===== config.mk =====
export PLATFORM = asap7
export DESIGN_NAME = mem_arbiter
export DESIGN_NICKNAME = d
export VERILOG_FILES = /design/src/rtl/mem_arbiter.sv
export SDC_FILE = /design/constraint.sdc
export NUM_CORES = 1
export LEC_CHECK = 0
export ABC_AREA = 1
export BUFFER_PORTS_ARGS = -buffer_cell BUFx4_ASAP7_75t_R
export CAP_MARGIN = 30
export CELL_PAD_IN_SITES_DETAIL_PLACEMENT = 1
export CELL_PAD_IN_SITES_GLOBAL_PLACEMENT = 2
export CORE_MARGIN = 1.2
export CORE_UTILIZATION = 31
export CORNER = BC
export CTS_BUF_LIST = BUFx4_ASAP7_75t_R BUFx8_ASAP7_75t_R BUFx16f_ASAP7_75t_R
export DETAILED_ROUTE_END_ITERATION = 7
export PLACE_DENSITY = 0.87
export SYNTH_ARGS = -nofsm -noshare
export SYNTH_HDL_FRONTEND = slang
export SYNTH_SLANG_ARGS = --single-unit

===== constraint.sdc =====
# times in ps, capacitances in fF
create_clock -name clk -period 170 [get_ports clk]
set_input_delay 34 -clock clk [delete_from_list [all_inputs] [get_ports clk]]
set_output_delay 34 -clock clk [all_outputs]
set_load 2 [all_outputs]

===== src/rtl/mem_arbiter.sv =====
// Two-port round-robin arbiter in front of the unified instruction/data memory.
// Port 0 is the multicycle core, port 1 the loader/debug master. Each access
// takes two cycles: a grant cycle (IDLE -> ACCESS) and a completion edge that
// returns read data with a one-cycle rvalid pulse.
module mem_arbiter #(
    parameter int unsigned ADDR_W = 32,
    parameter int unsigned DATA_W = 32
) (
    input  logic              clk,
    input  logic              reset,
    input  logic              m0_req,
    input  logic              m0_we,
    input  logic [ADDR_W-1:0] m0_addr,
    input  logic [DATA_W-1:0] m0_wdata,
    output logic              m0_gnt,
    output logic              m0_rvalid,
    output logic [DATA_W-1:0] m0_rdata,
    input  logic              m1_req,
    input  logic              m1_we,
    input  logic [ADDR_W-1:0] m1_addr,
    input  logic [DATA_W-1:0] m1_wdata,
    output logic              m1_gnt,
    output logic              m1_rvalid,
    output logic [DATA_W-1:0] m1_rdata,
    output logic [ADDR_W-1:0] mem_addr,
    output logic [DATA_W-1:0] mem_wdata,
    output logic              mem_we,
    input  logic [DATA_W-1:0] mem_rdata,
    output logic              busy
);

    typedef enum logic {
        IDLE   = 1'b0,
        ACCESS = 1'b1
    } state_t;

    state_t state;
    logic   last;       // port granted most recently
    logic   sel;        // port owning the access in flight
    logic   any_req_c;
    logic   pick_c;

    // Round-robin choice: a lone requester wins, a tie goes to the port that was not served last.
    always_comb begin
        any_req_c = m0_req | m1_req;
        pick_c    = 1'b0;
        if (m0_req && m1_req) begin
            pick_c = ~last;
        end else if (m1_req) begin
            pick_c = 1'b1;
        end
    end

    // Arbitration FSM with registered grant, memory drive and read-return outputs.
    always_ff @(posedge clk or negedge reset) begin
        if (!reset) begin
            state     <= IDLE;
            last      <= 1'b1;
            sel       <= 1'b0;
            m0_gnt    <= 1'b0;
            m1_gnt    <= 1'b0;
            m0_rvalid <= 1'b0;
            m1_rvalid <= 1'b0;
            m0_rdata  <= '0;
            m1_rdata  <= '0;
            mem_addr  <= '0;
            mem_wdata <= '0;
            mem_we    <= 1'b0;
            busy      <= 1'b0;
        end else begin
            m0_gnt    <= 1'b0;
            m1_gnt    <= 1'b0;
            m0_rvalid <= 1'b0;
            m1_rvalid <= 1'b0;
            case (state)
                IDLE: begin
                    if (any_req_c) begin
                        sel       <= pick_c;
                        last      <= pick_c;
                        mem_addr  <= pick_c ? m1_addr  : m0_addr;
                        mem_wdata <= pick_c ? m1_wdata : m0_wdata;
                        mem_we    <= pick_c ? m1_we    : m0_we;
                        m0_gnt    <= ~pick_c;
                        m1_gnt    <= pick_c;
                        busy      <= 1'b1;
                        state     <= ACCESS;
                    end
                end
                ACCESS: begin
                    // Writes commit on this edge; reads capture the memory output.
                    mem_we <= 1'b0;
                    busy   <= 1'b0;
                    state  <= IDLE;
                    if (!mem_we) begin
                        if (sel) begin
                            m1_rdata  <= mem_rdata;
                            m1_rvalid <= 1'b1;
                        end else begin
                            m0_rdata  <= mem_rdata;
                            m0_rvalid <= 1'b1;
                        end
                    end
                end
                default: state <= IDLE;
            endcase
        end
    end

endmodule


==> results of run 1 <==
final timing paths:
| kind | from | end | slack [ps] |
|---|---|---|---|
| max | m0_rdata[0]$_DFFE_PN0P_ | m0_rdata[0] | -14 |
| min | m1_wdata[24] | mem_wdata[24]$_DFFE_PN0P_ | 3 |
| max reg2reg | state$_DFF_PN0_ | mem_addr[8]$_DFFE_PN0P_ | -5 |
| min reg2reg | m0_rdata[30]$_DFFE_PN0P_ | m0_rdata[30]$_DFFE_PN0P_ | 49 |
| max in group asynchronous | reset | last$_DFFE_PN1P_ | 84 |
| min in group asynchronous | reset | state$_DFF_PN0_ | 12 |
kinds of logic (layout without fill, tap and decap cells):
logic type             after synthesis  count (layout)
buffers and inverters              353            1140
and+or+nand+nor                    265             265
AOI/OAI and AO/OA                  199             199
DFF                                137             137
other                                1             137
cells in the mapped netlist:
library cell | instances | share of area (%)
AND2x2_ASAP7_75t_R | 1 | 0.076
TIEHIx1_ASAP7_75t_R | 1 | 0.038
AOI21x1_ASAP7_75t_R | 64 | 6.5
NAND2x1_ASAP7_75t_R | 131 | 10
BUFx6f_ASAP7_75t_R | 12 | 1.5
INVx2_ASAP7_75t_R | 2 | 0.10
NOR2x1_ASAP7_75t_R | 131 | 10
NAND2x2_ASAP7_75t_R | 1 | 0.13
OA21x2_ASAP7_75t_R | 1 | 0.089
AND3x1_ASAP7_75t_R | 1 | 0.076
INVx1_ASAP7_75t_R | 301 | 12
BUFx4f_ASAP7_75t_R | 1 | 0.10
AO21x1_ASAP7_75t_R | 67 | 5.1
BUFx3_ASAP7_75t_R | 8 | 0.61
DFFASRHQNx1_ASAP7_75t_R | 137 | 45
OAI21x1_ASAP7_75t_R | 67 | 6.8
BUFx2_ASAP7_75t_R | 29 | 1.8
power breakdown:
part	total [mW]	internal [mW]	switching, mW
logic	3.36	1.85	1.51
clock network	1.62	1.05	0.571
registers	1.76	1.61	0.145
cell type report:
type / count / area [um2]
clock buffer: 23 / 5.99
tap: 140 / 4.08
timing repair buffer: 806 / 75.9
inverter: 303 / 13.9
tie: 137 / 5.99
sequential: 137 / 51.9
fill: 2779 / 159
multi-input combinational: 464 / 44.9
clock inverter: 8 / 0.569
placed cells by master (no fill, tap or decap), types with 67 or more instances in the layout:
cell type / instances
BUFx3_ASAP7_75t_R: 157
OAI21x1_ASAP7_75t_R: 67
TIEHIx1_ASAP7_75t_R: 137
NOR2x1_ASAP7_75t_R: 127
BUFx4f_ASAP7_75t_R: 98
DFFASRHQNx1_ASAP7_75t_R: 137
NAND2x1_ASAP7_75t_R: 128
BUFx2_ASAP7_75t_R: 324
INVx1_ASAP7_75t_R: 262
AO21x1_ASAP7_75t_R: 67
BUFx4_ASAP7_75t_R: 170
timing repair:
action                                  in CTS  in global routing
pin swaps                                    0                  4
gates cloned                                 0                  4
hold buffers                               324                  0
setup buffers                               93                 60
endpoints found under the hold margin      168                  0
endpoints found under the setup margin     134                190
resized for setup                          167                 69
per-layer routing:
metal | share of wire [%] | GRT usage (%) | routed length [um]
M7 | 0 | 0 | 0
M6 | 0 | 0 | 0
M5 | 3.9 | 2.60 | 165
M4 | 12 | 5.24 | 505
M3 | 51 | 22.6 | 2160
M2 | 34 | 21.4 | 1430
registers in the layout, summed over array words and instances, names as in the netlist, 32 cells and up:
name	flops
m0_rdata	32
mem_wdata	32
mem_addr	32
m1_rdata	32
stage by stage:
step	setup slack [ps]	util (%)	hold WS (ps)
finish	-14.0	56.1	2.73
global route	-20.8	56.1	0.858
CTS	-14.5	54.0	0.0358
detailed placement	3.68	42.6	47.4
global placement	6.13	42.6	46.7
floorplan	15.8	-	8.21
tightest hold or removal path: stages:
cell	delay [ps]
BUFx2_ASAP7_75t_R	11
BUFx4_ASAP7_75t_R	17
INVx1_ASAP7_75t_R	6
NOR2x1_ASAP7_75t_R	9
OAI21x1_ASAP7_75t_R	9
NAND2x1_ASAP7_75t_R	6
==> impl_metrics.yaml, run 1 <==
die:
  fp.coreArea_um2: 362
  fp.dieH_um: 21.6
  die_x_um: 21.6
  fp-row-count: 70
  die_area_um2: 467
  initial_utilization_pct: 31.6
  io-pin-count: 300
layout:
  finish.instance_area_um2: 203
  nets: 2032
  post_route_cells_drive_above_1_share_pct: 47.3
  syn2layout_area_growth_pct: 77.6
  antenna-diode-count: 0
  post_layout_nonfiller_instances: 2018
run_status:
  result_of_the_run: "complete, but fails checks"
  violations: "setup timing"
worst_setup_path:
  timing.critical_path.slowest_stage_cell: "DFFASRHQNx1_ASAP7_75t_R"
  worstSetupPathType: "reg2out"
  cell_by_cell_listing_of_the_critical_path: "INVx1 > BUFx4f"
  worst_ep_arrival_time_ps: 150
  critPathRequiredTime_ps: 136
  wp_depth: 2
  worst_path_dominant_cell_family: "flip-flops"
  start_kind: "flop"
  worstRegToRegCells: 5
  worst_setup_path_end_kind: "output pin"
  crit_fanout: 2
  slowest_delay_ps: 40
  timing.critical_path.buf_inv: 2
worst_hold_path:
  hold_path_class: "in2reg"
  worstHoldPathCells: 6
cts:
  cts-root-to-sink-buffers: 2
  cts.sink_count: 137
  tritoncts.num_buffers: 17
  clk_latency_ps: 80
  ctsHtreeMaxLevel: 4
  tritoncts: "done"
  clk_pin_slew_ps: 11
  cts_root_buf: "BUFx4_ASAP7_75t_R"
placed_design:
  post-place-cells: 1508
  place.detailed.hpwl_um: 2430
  place.gp.congestion: 0.549
  numPortBuffers: 299
  placedInstanceArea_um2: 154
synthesis:
  synth_adder_area_share_pct: 0
  synth_compound_area_share_pct: 18.6
  synthXorXnorAreaFrac_pct: 0
  synthesis.area_per_instance_um2: 0.120
  synthesis.instances: 955
  yosys_register_bits: 137
  post_synth_instance_area_um2: 114
  yosys.area_share.simple_pct: 20.3
  synth.lib_cells_used.distinct: 17
  ys_seq_area_share_pct: 45.4
  ys.warnings.count: 1
  combinational_family_with_the_most_area_after_synthesis: "simple AND/OR/NAND/NOR gates"
routing:
  post_route_drc: 0
  route.vias.total: 11500
  ant_nets: 0
  drt-vias-per-instance: 5.72
  wl_per_cell_um: 2.11
  initial_drc_count: 151
  routed_wl_um: 4260
  drt_pass1_iterations: 4
global_routing:
  grt_first_pass_wirelength_um: 6240
  grt_overflow: 0
  grt_max_degree: 52
  total_routing_resource_utilization_after_global_routing_pct: 10.6
  first_global_vias: 11500
job:
  maxCapViolCount: 0
sta:
  finalCriticalPeriod_ps: 184
  rsz0062_at_grt: "true"
  fmax_mhz: 5430
  final-max-slew-violation-count: 0
  report.final.hold_viol_count: 0
  final.setup.tns_ps: -1217
  maxSlewHeadroom_pct: 42.3
  layout_worst_path_cycle_share_pct: 108
  clock-skew-final_ps: 6.83
  final-setup-viol-count: 158
  setup_ws_ps: -14.0
  timing_worst_slew_pin_value_ps: 185
pwr:
  leakagePower_nw: 108
  peakVddDrop_mv: 15.6
  pwr_density_cell_nw_per_um2: 33100
  design_power_total_mw: 6.74
Note: power is estimated with default switching activity, not from simulation.
==> run 2: changes to the inputs <==
--- a/config.mk
+++ b/config.mk
@@ -10,12 +10,12 @@
 export CAP_MARGIN = 30
 export CELL_PAD_IN_SITES_DETAIL_PLACEMENT = 1
 export CELL_PAD_IN_SITES_GLOBAL_PLACEMENT = 2
-export CORE_MARGIN = 1.2
-export CORE_UTILIZATION = 31
+export CORE_MARGIN = 1.5
+export CORE_UTILIZATION = 34
 export CORNER = BC
 export CTS_BUF_LIST = BUFx4_ASAP7_75t_R BUFx8_ASAP7_75t_R BUFx16f_ASAP7_75t_R
 export DETAILED_ROUTE_END_ITERATION = 7
-export PLACE_DENSITY = 0.87
+export PLACE_DENSITY = 0.94
 export SYNTH_ARGS = -nofsm -noshare
 export SYNTH_HDL_FRONTEND = slang
 export SYNTH_SLANG_ARGS = --single-unit
==> constraint.sdc (replaced) <==
# times in ps, capacitances in fF
create_clock -name clk -period 220 [get_ports clk]
set_input_delay 44 -clock clk [delete_from_list [all_inputs] [get_ports clk]]
set_output_delay 44 -clock clk [all_outputs]
set_load 2 [all_outputs]
==> run 2 against run 1 <==
  * Largest power group unchanged
  * Die area fell by 2.5%
  * Sequential share of layout area increased by 4.6 points
  * Utilization down 4.2 points
  * The flow now finishes without violations
  * Largest cell class is now sequential cells
  * Critical endpoint is now mem_addr[31]$_DFFE_PN0P_
==> impl_metrics.yaml, run 2 (synthesis gave the netlist of run 1 again) <==
die:
  fp.coreArea_um2: 331
  die_area_um2: 456
  fp-row-count: 67
  fp.dieH_um: 21.3
  die_x_um: 21.3
  initial_utilization_pct: 34.6
  io-pin-count: 300
placed_design:
  numPortBuffers: 299
  place.gp.congestion: 0.554
  place.detailed.hpwl_um: 2480
  placedInstanceArea_um2: 153
  post-place-cells: 1498
global_routing:
  total_routing_resource_utilization_after_global_routing_pct: 9.36
  grt_overflow: 0
  first_global_vias: 10000
  grt_first_pass_wirelength_um: 5400
  grt_max_degree: 69
routing:
  total_m3_wirelength_after_detailed_routing_um: 1580
  m4_wirelength_um: 423
  wl_per_cell_um: 2.03
  routedLengthm2_um: 1240
  post_route_drc: 0
  initial_drc_count: 137
  drt-vias-per-instance: 5.71
  route.vias.total: 9686
  routed_wl_um: 3440
  drt_pass1_iterations: 4
  ant_nets: 0
cts:
  post_cts_resize_count: 0
  ctsHtreeMaxLevel: 4
  cts-root-to-sink-buffers: 2
  clk_latency_ps: 80
  tritoncts: "done"
  tritoncts.num_buffers: 17
  cts.sink_count: 137
  cts_root_buf: "BUFx4_ASAP7_75t_R"
  clk_pin_slew_ps: 12
pwr:
  pwr_density_cell_nw_per_um2: 25900
  peakVddDrop_mv: 9.02
  power.combinational.fraction_pct: 42.3
  switching_share_pct: 34.1
  p_clk_share_pct: 27.6
  net-switching-power_mw: 1.52
  sequentialPowerShare_pct: 30.0
  leakagePower_nw: 85.8
  design_power_total_mw: 4.45
  cell_internal_pwr_mw: 2.93
sta:
  timing_worst_slew_pin_value_ps: 135
  layout_worst_path_cycle_share_pct: 93.2
  rsz0062_at_grt: "false"
  fmax_mhz: 4880
  clock-skew-final_ps: 6.52
  final.setup.tns_ps: 0
  report.final.hold_viol_count: 0
  maxSlewHeadroom_pct: 58.0
  final-max-slew-violation-count: 0
  finalCriticalPeriod_ps: 205
  final-setup-viol-count: 0
worst_setup_path:
  critPathRequiredTime_ps: 282
  worst_ep_arrival_time_ps: 267
  start_kind: "flop"
  worstSetupPathType: "reg2reg"
  crit_fanout: 68
  worst_setup_path_end_kind: "flop"
layout:
  num-fill-cells: 2477
  antenna-diode-count: 0
  nets: 1716
  mostFrequentLayoutCell: "INVx1_ASAP7_75t_R"
  post_layout_nonfiller_instances: 1696
  syn2layout_area_growth_pct: 50.3
  post_route_cells_drive_above_1_share_pct: 33.8
  mostFrequentLayoutCells: "INVx1_ASAP7_75t_R, BUFx4_ASAP7_75t_R, BUFx2_ASAP7_75t_R, DFFASRHQNx1_ASAP7_75t_R, TIEHIx1_ASAP7_75t_R"
  finish.utilization_pct: 51.9
  finish.instance_area_um2: 172
worst_hold_path:
  hold_path_class: "in2reg"
run_status:
  result_of_the_run: "complete, no violations"
job:
  maxCapViolCount: 0
run 2: what timing repair did:
action / 4_1_cts / 5_1_grt
hold buffers: 167 / 0
setup buffers: 0 / 0
endpoints found under the hold margin: 161 / 0
run 2: power by group through the flow:
stage                     Clock (mW)  Combinational [mW]  Sequential, mW
after floorplan                    0                1.02            1.34
after global placement             0                1.78            1.35
after detailed placement           0                1.79            1.36
after CTS                       1.24                1.89            1.34
after global routing            1.28                1.98            1.35
final                           1.23                1.88            1.34
run 2: worst paths after layout:
| kind | from | endpoint | slack [ps] | cells after the start |
|---|---|---|---|---|
| worst max register to register | state$_DFF_PN0_ | mem_addr[31]$_DFFE_PN0P_ | 15 | 5 |
| min in group asynchronous | reset | mem_wdata[28]$_DFFE_PN0P_ | 12 | 4 |
| worst min-delay path | m0_req | busy$_DFFE_PN0P_ | 8 | 4 |
| worst min register to register | m1_rdata[22]$_DFFE_PN0P_ | m1_rdata[22]$_DFFE_PN0P_ | 48 | 2 |
| max in group asynchronous | reset | last$_DFFE_PN1P_ | 132 | 4 |
| worst max-delay path | state$_DFF_PN0_ | mem_addr[31]$_DFFE_PN0P_ | 15 | 5 |
run 2: through the flow:
step	worst slack [ps]	hold WS, ps
final	14.9	7.62
after global routing	14.2	5.35
after global placement	45.2	46.9
after floorplan	57.4	18.2
after CTS	17.1	4.93
after detailed placement	41.8	47.3
run 2: cell type report:
type                    count  area [um2]  share of cell area, %
tie cells                 137        5.99                   3.48
flip-flops and latches    137        51.9                   30.2
inverters                 303        13.3                   7.72
well taps                 134        3.91                   2.27
clock buffers              17        5.23                   3.04
clock inverters            14        1.18                  0.687
repair buffers            490        45.8                   26.7
multi-input cells         464        44.6                   25.9
run 2: critical path: stages, from the launching register on:
cell                     delay, ps
DFFASRHQNx1_ASAP7_75t_R         51
OA21x2_ASAP7_75t_R              25
BUFx24_ASAP7_75t_R              26
OAI21x1_ASAP7_75t_R             18
BUFx2_ASAP7_75t_R               19
NAND2x1_ASAP7_75t_R              8
run 2: routing by layer:
metal,global-route usage (%),share of wire [%],vias to the layer above
M7,0,0,-
M6,0,0,0
M5,3.42,5.7,4
M4,5.10,12,165
M3,18.0,46,533
M2,19.6,36,5210
M1,-,-,3774
==> run 3: changes to the inputs <==
--- a/config.mk
+++ b/config.mk
@@ -10,12 +10,13 @@
 export CAP_MARGIN = 30
 export CELL_PAD_IN_SITES_DETAIL_PLACEMENT = 1
 export CELL_PAD_IN_SITES_GLOBAL_PLACEMENT = 2
+export CORE_ASPECT_RATIO = 1.25
 export CORE_MARGIN = 1.5
-export CORE_UTILIZATION = 34
+export CORE_UTILIZATION = 31
 export CORNER = BC
 export CTS_BUF_LIST = BUFx4_ASAP7_75t_R BUFx8_ASAP7_75t_R BUFx16f_ASAP7_75t_R
 export DETAILED_ROUTE_END_ITERATION = 7
-export PLACE_DENSITY = 0.94
+export PLACE_DENSITY = 0.87
 export SYNTH_ARGS = -nofsm -noshare
 export SYNTH_HDL_FRONTEND = slang
 export SYNTH_SLANG_ARGS = --single-unit
==> constraint.sdc (replaced) <==
# times in ps, capacitances in fF
create_clock -name clk -period 200 [get_ports clk]
set_input_delay 40 -clock clk [delete_from_list [all_inputs] [get_ports clk]]
set_output_delay 40 -clock clk [all_outputs]
set_load 2 [all_outputs]
==> run 3 against run 2 <==
  * Worst setup slack worse by 3.7 ps
  * Sequential share of layout area up 1.8 points
  * Global-route usage down 1.6 points
  * Critical path depth up 1
  * Via count down 11%
  * Combinational power up 4%
  * Sequential power up 9.7%
  * First-iteration DRC count up 11%
  * Design area down 5.7%
  * Utilization down 7.5 points
==> impl_metrics.yaml, run 3 (synthesis gave the netlist of run 1 again) <==
pwr:
  pwr_density_cell_nw_per_um2: 29600
  design_power_total_mw: 4.81
  peakVddDrop_mv: 9.51
  leakagePower_nw: 78.3
worst_hold_path:
  hold_path_end: "mem_wdata[23]$_DFFE_PN0P_"
  worstHoldPathCells: 5
  hold_path_class: "in2reg"
  worstHoldStart: "m0_wdata[23]"
die:
  io-pin-count: 300
  fp.coreArea_um2: 365
  fp-row-count: 79
  fp.dieH_um: 24.5
  die_area_um2: 494
  die_x_um: 20.2
  initial_utilization_pct: 31.3
cts:
  tritoncts.num_buffers: 17
  cts.sink_count: 137
  cts_root_buf: "BUFx8_ASAP7_75t_R"
  ctsHtreeMaxLevel: 4
  tritoncts: "done"
  clk_pin_slew_ps: 10
  cts-root-to-sink-buffers: 2
  clk_latency_ps: 59
routing:
  routed_wl_um: 3100
  initial_drc_count: 152
  route.vias.total: 8649
  drt_pass1_iterations: 4
  m4_wirelength_um: 435
  total_m3_wirelength_after_detailed_routing_um: 1340
  routedLengthm2_um: 1120
  drt-vias-per-instance: 5.54
  route.top_layer_used: "M5"
  ant_nets: 0
  wl_per_cell_um: 1.98
  post_route_drc: 0
worst_setup_path:
  regToRegStartpoint: "state$_DFF_PN0_"
  worst_ep_arrival_time_ps: 232
  worst-r2r-setup-slack_ps: 11
  worstRegToRegCells: 6
  critPathRequiredTime_ps: 244
  start_kind: "flop"
  worstSetupPathType: "reg2reg"
  worst_r2r_endpoint: "m0_rdata[8]$_DFFE_PN0P_"
  crit_fanout: 19
  worst_setup_path_end_kind: "flop"
placed_design:
  place.gp.congestion: 0.531
  place.detailed.hpwl_um: 2440
  numPortBuffers: 299
  placedInstanceArea_um2: 155
sta:
  fmax_mhz: 5300
  report.final.hold_viol_count: 0
  timing_worst_slew_pin_value_ps: 120
  maxSlewHeadroom_pct: 62.7
  final-setup-viol-count: 0
  final-max-slew-violation-count: 0
  finalCriticalPeriod_ps: 189
  final.setup.tns_ps: 0
  hold_slack_ps: 9.32
  clock-skew-final_ps: 4.60
  layout_worst_path_cycle_share_pct: 94.4
layout:
  finish.instance_area_um2: 162
  num-fill-cells: 2490
  post_route_cells_drive_above_1_share_pct: 26.4
  finish.utilization_pct: 44.4
  nets: 1557
  mostFrequentLayoutCell: "INVx1_ASAP7_75t_R"
  mostFrequentLayoutCells: "INVx1_ASAP7_75t_R, BUFx4_ASAP7_75t_R, DFFASRHQNx1_ASAP7_75t_R, TIEHIx1_ASAP7_75t_R, NOR2x1_ASAP7_75t_R"
  antenna-diode-count: 0
  syn2layout_area_growth_pct: 41.8
global_routing:
  grt_first_pass_wirelength_um: 4790
  grt_max_degree: 69
  first_global_vias: 8601
  total_routing_resource_utilization_after_global_routing_pct: 7.79
  grt_overflow: 0
run_status:
  result_of_the_run: "complete, no violations"
job:
  maxCapViolCount: 0
## run 3: cell count changes in the layout (fill, tap and decap cells not counted), sizes merged
cell,before,now
BUF,507,352
INV,317,314
## run 3: final cells by class
class	count	area (um2)	share of cell area (%)
inverters	303	13.3	8.19
multi-input cells	464	44.6	27.5
well taps	158	4.61	2.84
clock inverters	11	0.831	0.512
tie cells	137	5.99	3.69
flip-flops and latches	137	51.9	32.0
repair buffers	331	35.0	21.6
clock buffers	21	6.01	3.70
## run 3: worst max-delay path by stage
stage                                from                         to  slack (ps)  cells after the start
after floorplan                    m1_req    mem_addr[0]$_DFFE_PN0P_          41                      8
after global placement             m1_req  mem_wdata[16]$_DFFE_PN0P_          24                      6
after detailed placement           m1_req  mem_wdata[22]$_DFFE_PN0P_          21                      6
after CTS                 state$_DFF_PN0_   m0_rdata[15]$_DFFE_PN0P_          20                      5
after global routing      state$_DFF_PN0_   m0_rdata[12]$_DFFE_PN0P_       -0.07                      6
final                     state$_DFF_PN0_    m0_rdata[8]$_DFFE_PN0P_          11                      6
## run 3: worst max-delay path: stages (launching register included)
cell                     delay [ps]
DFFASRHQNx1_ASAP7_75t_R          49
BUFx3_ASAP7_75t_R                19
NOR2x1_ASAP7_75t_R               18
NAND2x2_ASAP7_75t_R              26
BUFx6f_ASAP7_75t_R               26
NOR2x1_ASAP7_75t_R               10
AO21x1_ASAP7_75t_R               12
## run 3: stage by stage
stage               cells  worst slack, ps
floorplan            1091             41.4
global placement     1523             23.6
detailed placement   1523             21.2
CTS                  1560             19.8
global route         1562          -0.0711
finish               1562             11.2
## run 3: metal layers
| layer | vias to the layer above | track usage (%) |
|---|---|---|
| M7 | - | 0 |
| M6 | 0 | 0 |
| M5 | 0 | 3.07 |
| M4 | 164 | 5.59 |
| M3 | 492 | 14.4 |
| M2 | 4536 | 15.6 |
| M1 | 3457 | - |
## run 3: what timing repair did
action | CTS | global route
hold buffers | 5 | 0
setup buffers | 0 | 1
gates resized for setup | 0 | 0
endpoints found under the hold margin | 25 | 0
endpoints found under the setup margin | 0 | 27
## run 3: report_power, final
| group | internal, mW | switching [mW] | total [mW] |
|---|---|---|---|
| logic | 0.965 | 0.999 | 1.96 |
| registers | 1.37 | 0.0970 | 1.47 |
| clock network | 0.878 | 0.496 | 1.37 |
